[src/rtl/shared_bv_half_serializer.sv]
// shared_bv_half_serializer: buffers one shared full-width word and emits it as two share-wise half beats, low half first.
// Optional macro SPLIT_SERIAL_REFRESH_EN adds in_r and remasks the word on accept.
module shared_bv_half_serializer #(
    parameter int NUM_SHARES = 2,
    parameter int HALF_WIDTH = 15
) (
    input  logic                                      in_clock,
    input  logic                                      in_reset_n,
    input  logic [NUM_SHARES-1:0][2*HALF_WIDTH-1:0]   in_a,
`ifdef SPLIT_SERIAL_REFRESH_EN
    input  logic [NUM_SHARES-2:0][2*HALF_WIDTH-1:0]   in_r,
`endif
    input  logic                                      in_a_valid,
    output logic                                      out_a_ready,
    output logic [NUM_SHARES-1:0][HALF_WIDTH-1:0]     out_b,
    output logic                                      out_b_valid,
    input  logic                                      in_b_ready,
    output logic                                      out_b_last
);
    localparam int BW = 2 * HALF_WIDTH;

    typedef enum logic [1:0] {IDLE = 2'b00, SEND_LO = 2'b01, SEND_HI = 2'b10} state_t;

    state_t state, state_next;
    logic [NUM_SHARES-1:0][BW-1:0] buffer, fresh;
    logic accept, transfer;

`ifdef SPLIT_SERIAL_REFRESH_EN
    logic [BW-1:0] mask;
    // The last share absorbs every mask so the unmasked value is preserved.
    always_comb begin
        fresh = in_a;
        mask = '0;
        for (int i = 0; i < NUM_SHARES - 1; i++) begin
            fresh[i] = in_a[i] ^ in_r[i];
            mask = mask ^ in_r[i];
        end
        fresh[NUM_SHARES-1] = in_a[NUM_SHARES-1] ^ mask;
    end
`else
    assign fresh = in_a;
`endif

    assign out_a_ready = (state == IDLE) || (state == SEND_HI && in_b_ready);
    assign out_b_valid = state[0] | state[1];
    assign out_b_last  = state[1];
    assign accept      = in_a_valid && out_a_ready;
    assign transfer    = out_b_valid && in_b_ready;

    // Half select comes only from registered state and buffer bits.
    always_comb begin
        out_b = '0;
        for (int i = 0; i < NUM_SHARES; i++)
            out_b[i] = state[0] ? buffer[i][HALF_WIDTH-1:0] : state[1] ? buffer[i][BW-1:HALF_WIDTH] : '0;
    end

    always_comb begin
        state_next = state;
        case (state)
            IDLE:    state_next = accept ? SEND_LO : IDLE;
            SEND_LO: state_next = transfer ? SEND_HI : SEND_LO;
            SEND_HI: state_next = transfer ? (accept ? SEND_LO : IDLE) : SEND_HI;
            default: state_next = IDLE;
        endcase
    end

    always_ff @(posedge in_clock or negedge in_reset_n) begin
        if (!in_reset_n) begin
            state  <= IDLE;
            buffer <= '0;
        end else begin
            state <= state_next;
            if (accept)
                buffer <= fresh;
        end
    end
endmodule

[config.mk]
export PLATFORM = asap7
export DESIGN_NAME = shared_bv_half_serializer
export DESIGN_NICKNAME = d
export VERILOG_FILES = /design/src/rtl/shared_bv_half_serializer.sv
export SDC_FILE = /design/constraint.sdc
export NUM_CORES = 1
export LEC_CHECK = 0
export BUFFER_PORTS_ARGS = -buffer_cell BUFx2_ASAP7_75t_R
export CAP_MARGIN = 25
export CORE_ASPECT_RATIO = 0.5
export CORE_MARGIN = 1
export CORE_UTILIZATION = 35
export CORNER = TC
export DETAILED_ROUTE_END_ITERATION = 7
export SLEW_MARGIN = 20
export SYNTH_ARGS = -nofsm -noshare
export SYNTH_HDL_FRONTEND = slang
export SYNTH_SLANG_ARGS = --single-unit
[constraint.sdc]
# times in ps, capacitances in fF
create_clock -name in_clock -period 396 [get_ports in_clock]
set_clock_uncertainty 10 [all_clocks]
set_input_delay 0 -clock in_clock [delete_from_list [all_inputs] [get_ports in_clock]]
set_output_delay 0 -clock in_clock [all_outputs]
set_load 10 [all_outputs]
-- After elaboration in Yosys (flattened, before gate mapping)
Cells that the tools add are included.
- equality and inequality tests: 2
- mux-type cells: 8
- bitwise gates (word level): 1
- reductions and logical operators: 5
- operator list (operator ; count):
    2-to-1 mux 15 bit ; 4
    case mux 2 bit (3 select lines) ; 1
    2-to-1 mux 2 bit ; 2
    logical AND 1 bit ; 3
    equality test 2 x 1 -> 1 bit (second input constant) ; 1
    equality test 2 bit (second input constant) ; 1
    zero test 2 bit ; 1
    logical OR 1 bit ; 1
    2-to-1 mux 1 bit ; 1
    bitwise OR 1 bit ; 1
- register bits: 62
- input bits: 64
- output and inout bits: 33
- logic and storage cells: 19

-- Depth between registers and ports, before layout
Gate-level depths: netlist (run 1).
- depth in word-level cells: 7
- depth in mapped cells: 6
- gate-level depth less buffers: 3

-- Worst setup path before layout (run 1)
OpenSTA, ideal clock, no wires.
- kind: flip-flop to output port
- from: register state[1]
- to: output port out_b[18] (netlist bit)
- data arrival time: 263.4 ps
- required time: 386.0 ps
- setup slack: 122.6 ps
- cell stages (with the launch flop): 5
- path buffers: 1
- cells stage by stage: DFFASRHQNx1 > INVx1 > NAND2x1 > BUFx2 > OAI22x1
- RTL lines (what ; RTL line ; RTL):
    from (decl) ; 24 ; state_t state, state_next;
    from (signal assigned) ; 72 ; state <= state_next;
    to (decl) ; 15 ; output logic [NUM_SHARES-1:0][HALF_WIDTH-1:0] out_b,

==> metrics.cfg, run 1 <==
[status]
status=finished, final reports clean

[synthesis]
synth-seq-cells=62
yosysUniqueCellTypes=18
yosysTopAreaCellShare_pct=54.4
syn-cell-area_um2=43.2
synth_simple_gate_area_share_pct=16.8
synth_comb_area_leader=compound AO/OA/AOI/OAI gates
synth_top_area_cell=DFFASRHQNx1
syn_avg_cell_area_um2=0.162
synth_area_leaders=DFFASRHQNx1 (54%), NOR2x1 (12%), AO21x2 (7.1%)
ys_seq_area_share_pct=54.4
ys.warnings.count=1
synth-compound-area-share_pct=23.0
yosys.area_share.adder_pct=0
postSynthCellCount=267
synth_xor_xnor_area_share_pct=0

[floorplanning]
die_width_um=17.7
dieArea_um2=174
rows=28
initial_core_util_pct=36.5
ios=97
fp.coreArea_um2=118
die_y_um=9.85

[routing]
vias_per_cell=5.64
vias=3945
dr.first_iter.drc_count=115
ant_nets=0
firstDrtPassIters=4
totalWireLength_um=1070
wire_per_inst_um=1.52
drc=0

[timing]
finalHoldViolCount=0
setup_tns_ps=0
setup_viol=0
hold-worst-slack_ps=0.115
worstMarginPinSlew_ps=191
drv_slew=0
slew_headroom_pct=40.3
final.min_clock_period_ps=336
rsz0062_at_grt=no
finalCritPeriodShare_pct=84.7
fmax_mhz=2980

[grt]
use_m3_pct=13.0
grt_start_max_net_pins=75
grtUsageTotal_pct=6.87
overflow=0
grt_pass1_vias=3377
use_m4_pct=2.80
grt_use_m2_pct=14.7
grt_pass1_wl_um=1550
grt_busiest_layer=M2

[worst_setup_path]
cp-end-kind=output pin
crit_path_start_kind=flip-flop
cpMaxStageDelayCell=DFFASRHQNx1
cp.arrival_ps=326
path_common_cell=BUFx3
path_delay_family=buffers and inverters
crit_type=reg2out
cp_num_buf_inv=3
crit_chain=BUFx3, NAND2x1, BUFx3, OAI22x1, BUFx2
worst-path-max-fanout=26
slowest_delay_ps=66
critPathRequiredTime_ps=386

[finish]
drive_above_1_share_pct=58.1
area_growth_pct=63.3
final_net_count=704
stdcell_count=700
diodes=0
num-fill-cells=669

[clocking]
cts_buffers=9
cts_resized=0
cts_setup_buffers=0
ctsHoldBuffers=102
cts.reportedPaths.clkPinSlew_ps=20
cts.sinks=62
clk_latency_ps=61
cts_max_level=3
clock_path_buffers=2
clockRootBuffer=BUFx4
cts_tree=done

[place]
io_buffers=96
dpl.cell_count=466
gp_congestion=0.529
hpwl_um=633

[power_and_ir_drop]
p_leak_nw=49.4
max-vdd-ir-drop_mv=6.37
finalPower_mw=1.23
power_density_nw_per_um2=17500

[worst_hold_path]
min_path_type=in2reg

[job]
max_cap_violations=0

-- state kept, by name, indices dropped and copies added (netlist names) --
signal	flops
buffer	60
state	2
-- path summary, 6_finish.rpt --
kind / slack [ps] / cells after the start / end / startpoint
setup reg to reg: 117 / 5 / buffer[6] / state[1]
max in group asynchronous: 307 / 5 / buffer[5] / in_reset_n
hold / removal: 0.1 / 5 / buffer[29] / in_a[29]
min in group asynchronous: 13 / 6 / buffer[17] / in_reset_n
setup / recovery: 60 / 5 / out_b[28] / state[0]
hold reg to reg: 68 / 2 / buffer[30] / buffer[30]
-- area by class of cell --
type / instances / area [µm²] / share of cell area (%)
inverters: 7 / 0.306 / 0.434
repair buffers: 322 / 23.6 / 33.5
well taps: 56 / 1.63 / 2.32
clock inverters: 3 / 0.233 / 0.331
flip-flops and latches: 62 / 23.5 / 33.3
tie cells: 62 / 2.71 / 3.85
multi-input cells: 176 / 17.2 / 24.4
clock buffers: 12 / 1.27 / 1.80
-- metrics by stage --
step | setup WS (ps) | area (µm²) | utilization [%]
floorplan | 123 | 45.8 | -
global placement | 134 | 53.0 | 44.8
detailed placement | 128 | 53.0 | 44.8
CTS | 59.5 | 62.0 | 52.3
global route | 46.9 | 70.5 | 59.5
finish | 60.5 | 70.5 | 59.5
-- synth_stat cells --
cell type / instances
OAI22x1: 14
OR3x1: 18
OR2x2: 1
BUFx2: 9
INVx1: 7
AO21x1: 28
BUFx3: 7
NOR2x1: 58
AND2x2: 1
DFFASRHQNx1: 62
OA211x2: 1
BUFx6f: 4
AO21x2: 30
NAND2x1: 5
OA21x2: 4
TIEHIx1: 1
OAI21x1: 16
BUFx12f: 1
-- layout by cell type, fill, tap and decap left out, drive strengths merged --
cell type  Yosys  layout
AND2           1       1
AO21          58      58
BUF           21     334
DFFASRHQN     62      62
INV            7      10
NAND2          5       5
NOR2          58      58
OA21           4       4
OA211          1       1
OAI21         16      16
OAI22         14      14
OR2            1       1
OR3           18      18
TIEHI          1      62
-- cell families after synthesis --
logic type | count (synthesis)
compound gates | 93
buf+inv | 28
flops | 62
other cells | 1
simple gates | 83
-- power breakdown --
part | internal (mW) | switching (mW) | total, mW
clock | 0.0593 | 0.0653 | 0.125
combinational | 0.302 | 0.401 | 0.704
sequential | 0.321 | 0.0855 | 0.406
-- per-layer routing --
metal / up-vias / wire length (µm) / share of wire (%)
M5: 0 / 68 / 6.4
M4: 70 / 69 / 6.5
M1: 1584 / - / -
M2: 2108 / 392 / 37
M7: - / 0 / 0
M6: 0 / 0 / 0
M3: 183 / 536 / 50
-- worst min-delay path, stage by stage --
cell    delay, ps
BUFx2          15
BUFx2          17
BUFx2          17
AO21x1         19
BUFx2          17
Power figures use the tool's default switching activity.
==> run 2: changes to the inputs <==
==> constraint.sdc (replaced) <==
# times in ps, capacitances in fF
create_clock -name in_clock -period 320 [get_ports in_clock]
set_clock_uncertainty 10 [all_clocks]
set_input_delay 0 -clock in_clock [delete_from_list [all_inputs] [get_ports in_clock]]
set_output_delay 0 -clock in_clock [all_outputs]
set_load 10 [all_outputs]
==> metrics.cfg, run 2 (synthesis gave the netlist of run 1 again) <==
[finish]
fin_area_um2=71.3
area_growth_pct=65.2
drive_above_1_share_pct=58.1
final_net_count=704
largest_register=buffer
reg_top3=buffer x60, state x2
final_cell_mix=BUFx2 (310), DFFASRHQNx1 (62), TIEHIx1 (62), NOR2x1 (58), AO21x2 (30)
diodes=0
num-fill-cells=660
final_common_cell=BUFx2
largest_register_ffs=60

[timing]
finalHoldViolCount=0
slew_headroom_pct=52.6
worstMarginPinSlew_ps=152
setup_viol=0
finalCritPeriodShare_pct=96.5
final.min_clock_period_ps=309
drv_slew=0
rsz0062_at_grt=no
finalWorstSetupSlack_ps=11.1
setup_tns_ps=0
fmax_mhz=3240

[clocking]
cts_max_level=3
clock_path_buffers=2
cts_tree=done
clockRootBuffer=BUFx4
cts_setup_buffers=0
cts.reportedPaths.clkPinSlew_ps=21
cts_buffers=9
clk_latency_ps=61
cts.sinks=62

[floorplanning]
die_width_um=17.7
ios=97
dieArea_um2=174
die_y_um=9.85
initial_core_util_pct=36.5
fp.coreArea_um2=118
rows=28

[worst_setup_path]
slowest_delay_ps=71
worst-path-max-fanout=25
cp-startpoint=state[0]
critPathRequiredTime_ps=310
r2r_start=state[1]
r2r_slack_ps=35
cp_num_buf_inv=3
worst-path-stages=5
crit_chain=BUFx8, NAND2x1, BUFx5, OAI22x1, BUFx2
path_delay_family=buffers and inverters
crit_type=reg2out
reg2regPathDepth=5
crit_path_start_kind=flip-flop
crit_end=out_b[15]
regToRegEndpoint=buffer[54]
cpMaxStageDelayCell=DFFASRHQNx1
cp.arrival_ps=299
cp-end-kind=output pin

[power_and_ir_drop]
p_leak_nw=51.0
power_frac_seq_pct=31.9
p_clk_share_pct=12.2
finalPower_mw=1.58
power_density_nw_per_um2=22100
p_comb_share_pct=55.8
switching_share_pct=43.4
power_switching_mw=0.684
max-vdd-ir-drop_mv=7.34
p_int_mw=0.892

[place]
hpwl_um=631
gp_congestion=0.544
io_buffers=96
placed_area_um2=53.2
dpl_worst_slack_ps=53.6

[grt]
overflow=0
grt_pass1_wl_um=1570
grt_start_max_net_pins=75
grt_pass1_vias=3502
grtUsageTotal_pct=6.98

[routing]
vias=3974
wl_m3_um=530
m2_length_um=390
vias_per_cell=5.68
wl_m4_um=70
dr.first_iter.drc_count=97
drc=0
wire_per_inst_um=1.52
ant_nets=0
firstDrtPassIters=3
totalWireLength_um=1070

[job]
max_cap_violations=0

[status]
status=finished, final reports clean

[worst_hold_path]
min_path_type=in2reg

## run 2: how the worst min path moves through the flow
stage | start | to | slack (ps) | cells after the start
after floorplan | in_reset_n | buffer[0] | -31 | 0
after global placement | in_a[31] | buffer[31] | 15 | 2
after detailed placement | in_a[26] | buffer[26] | 15 | 2
after CTS | in_a[50] | buffer[50] | -51 | 2
after global routing | in_a[38] | buffer[38] | -3 | 5
final | in_a[12] | buffer[12] | 0.5 | 5
## run 2: layer usage
layer | up-vias | global-route usage (%) | share of wire, %
M2 | 2119 | 15.0 | 37
M6 | 0 | 0 | 0
M7 | - | 0 | 0
M3 | 192 | 12.9 | 50
M4 | 79 | 2.61 | 6.6
M5 | 0 | 3.93 | 7.1
M1 | 1584 | - | -
## run 2: layout make-up
type | instances | area (µm²) | share of cell area, %
timing repair buffer | 322 | 24.0 | 33.6
sequential | 62 | 23.5 | 33.0
multi-input combinational | 176 | 17.2 | 24.1
tie | 62 | 2.71 | 3.80
clock buffer | 14 | 1.88 | 2.64
tap | 56 | 1.63 | 2.29
inverter | 7 | 0.306 | 0.429
clock inverter | 1 | 0.0875 | 0.123
## run 2: power by group through the flow
stage	Clock (mW)	Combinational, mW	Sequential [mW]
CTS	0.196	0.801	0.502
global placement	0	0.713	0.509
finish	0.193	0.880	0.503
floorplan	0	0.619	0.492
detailed placement	0	0.716	0.506
global route	0.202	0.913	0.510
## run 2: repair_timing
| action | CTS | global route |
|---|---|---|
| hold buffers | 102 | 117 |
| setup endpoints to repair | 14 | 14 |
| gates resized for setup | 4 | 8 |
| endpoints found under the hold margin | 96 | 95 |
## run 2: worst reg2reg max path: cells and delay by family, from the launching register on
kind / cells / stage delay [ps]
simple gates: 1 / 57
flops: 1 / 80
buf+inv: 2 / 54
compound gates: 2 / 67
## run 2: through the flow
stage / util (%) / std cells / hold slack (ps)
final: 60.2 / 700 / 0.488
after global routing: 60.2 / 700 / -2.94
after CTS: 52.9 / 583 / -51.3
after detailed placement: 44.9 / 466 / 15.0
after global placement: 44.9 / 466 / 14.6
after floorplan: - / 328 / -31.2
==> run 3: changes to the inputs <==
--- a/config.mk
+++ b/config.mk
@@ -6,11 +6,12 @@
 export NUM_CORES = 1
 export LEC_CHECK = 0
 export BUFFER_PORTS_ARGS = -buffer_cell BUFx2_ASAP7_75t_R
-export CAP_MARGIN = 25
+export CAP_MARGIN = 5
 export CORE_ASPECT_RATIO = 0.5
 export CORE_MARGIN = 1
 export CORE_UTILIZATION = 35
 export CORNER = TC
+export CTS_BUF_LIST = BUFx16f_ASAP7_75t_R
 export DETAILED_ROUTE_END_ITERATION = 7
 export SLEW_MARGIN = 20
 export SYNTH_ARGS = -nofsm -noshare
==> metrics.cfg, run 3 (synthesis gave the netlist of run 1 again) <==
[clocking]
clockRootBuffer=BUFx16f
clk_latency_ps=46
cts_buffers=9
cts_max_level=3
cts_tree=done
clock_path_buffers=2
cts.reportedPaths.clkPinSlew_ps=10
cts.sinks=62

[grt]
grtUsageTotal_pct=6.93
grt_pass1_vias=3475
grt_pass1_wl_um=1570
grt_start_max_net_pins=75
overflow=0

[power_and_ir_drop]
p_int_mw=0.907
p_leak_nw=48.3
switching_share_pct=42.9
max-vdd-ir-drop_mv=7.76
p_clk_share_pct=18.9
power_switching_mw=0.682
p_comb_share_pct=49.3
power_density_nw_per_um2=23500
finalPower_mw=1.59
power_frac_seq_pct=31.8

[routing]
m2_length_um=389
wl_m4_um=65
wl_m3_um=480
wire_per_inst_um=1.59
dr.first_iter.drc_count=118
vias=3699
ant_nets=0
vias_per_cell=5.83
drc=0
totalWireLength_um=1010
firstDrtPassIters=3

[timing]
rsz0062_at_grt=no
hold-worst-slack_ps=0.744
finalHoldViolCount=0
setup_tns_ps=0
fmax_mhz=3250
finalCritPeriodShare_pct=96.0
slew_headroom_pct=59.6
drv_slew=0
final.min_clock_period_ps=307
worstMarginPinSlew_ps=129
setup_viol=0
finalWorstSetupSlack_ps=12.7

[finish]
register_area_um2=23.5
final_net_count=638
multi_input_area_um2=17.2
largest_register=buffer
stdcell_count=634
largest_register_ffs=60
drive_above_1_share_pct=53.3
final_cell_mix=BUFx2 (249), DFFASRHQNx1 (62), TIEHIx1 (62), NOR2x1 (58), AO21x2 (30)
num-fill-cells=642
reg_top3=buffer x60, state x2
final_util_pct=57.1
fin_area_um2=67.7
final_common_cell=BUFx2
area_growth_pct=56.7
diodes=0

[worst_setup_path]
cpMaxStageDelayCell=DFFASRHQNx1
cp-end-kind=output pin
slowest_delay_ps=69
path_delay_family=buffers and inverters
crit_path_start_kind=flip-flop
crit_chain=BUFx4f, NAND2x1, BUFx3, OAI22x1, BUFx2
critPathRequiredTime_ps=310
crit_type=reg2out
worst-path-max-fanout=25
cp_num_buf_inv=3
cp.arrival_ps=297

[place]
dpl.cell_count=466
dpl_worst_slack_ps=53.6
hpwl_um=631
placed_area_um2=53.2
io_buffers=96
gp_congestion=0.544

[floorplanning]
fp.coreArea_um2=118
dieArea_um2=174
die_width_um=17.7
initial_core_util_pct=36.5
ios=97
rows=28
die_y_um=9.85

[status]
status=finished, final reports clean

[job]
max_cap_violations=0

[worst_hold_path]
min_path_type=in2reg

## run 3: repair_timing
| item | in CTS | in global routing |
|---|---|---|
| setup buffers | 0 | 0 |
| hold buffers | 101 | 52 |
| gates resized for setup | 0 | 2 |
| setup endpoints to repair | 0 | 14 |
| endpoints found under the hold margin | 96 | 58 |
## run 3: layer usage
layer	part of all wire [%]	global-route usage, %	vias to the layer above
M1	-	-	1452
M2	38	15.0	1986
M3	47	12.8	181
M4	6.4	2.65	80
M5	7.5	3.74	0
M6	0	0	0
M7	0	0	-
## run 3: cell type report
| class | count | share of cell area, % |
|---|---|---|
| well taps | 56 | 2.41 |
| flip-flops and latches | 62 | 34.7 |
| multi-input cells | 176 | 25.4 |
| clock inverters | 6 | 0.560 |
| repair buffers | 256 | 28.1 |
| tie cells | 62 | 4.01 |
| inverters | 7 | 0.453 |
| clock buffers | 9 | 4.27 |
## run 3: worst reg2reg max path, delay by kind of cell, from the launching register on
family          cells  stage delay (ps)
simple gates        1               48
compound gates      2               67
flops               1               76
buf+inv             1               38
## run 3: power groups by stage
stage / Sequential [mW] / Combinational (mW) / Clock, mW
finish: 0.506 / 0.784 / 0.300
global route: 0.513 / 0.814 / 0.311
CTS: 0.505 / 0.772 / 0.305
detailed placement: 0.506 / 0.716 / 0
global placement: 0.509 / 0.713 / 0
floorplan: 0.492 / 0.619 / 0
## run 3: final timing paths
kind / from / to / slack, ps / depth (start not counted)
min in group asynchronous: in_reset_n / buffer[13] / 7 / 5
worst min register to register: buffer[21] / buffer[21] / 67 / 2
max in group asynchronous: in_reset_n / buffer[48] / 212 / 6
worst min-delay path: in_a[21] / buffer[21] / 0.7 / 4
worst max register to register: state[1] / buffer[39] / 61 / 4
worst max-delay path: state[0] / out_b[21] / 13 / 5
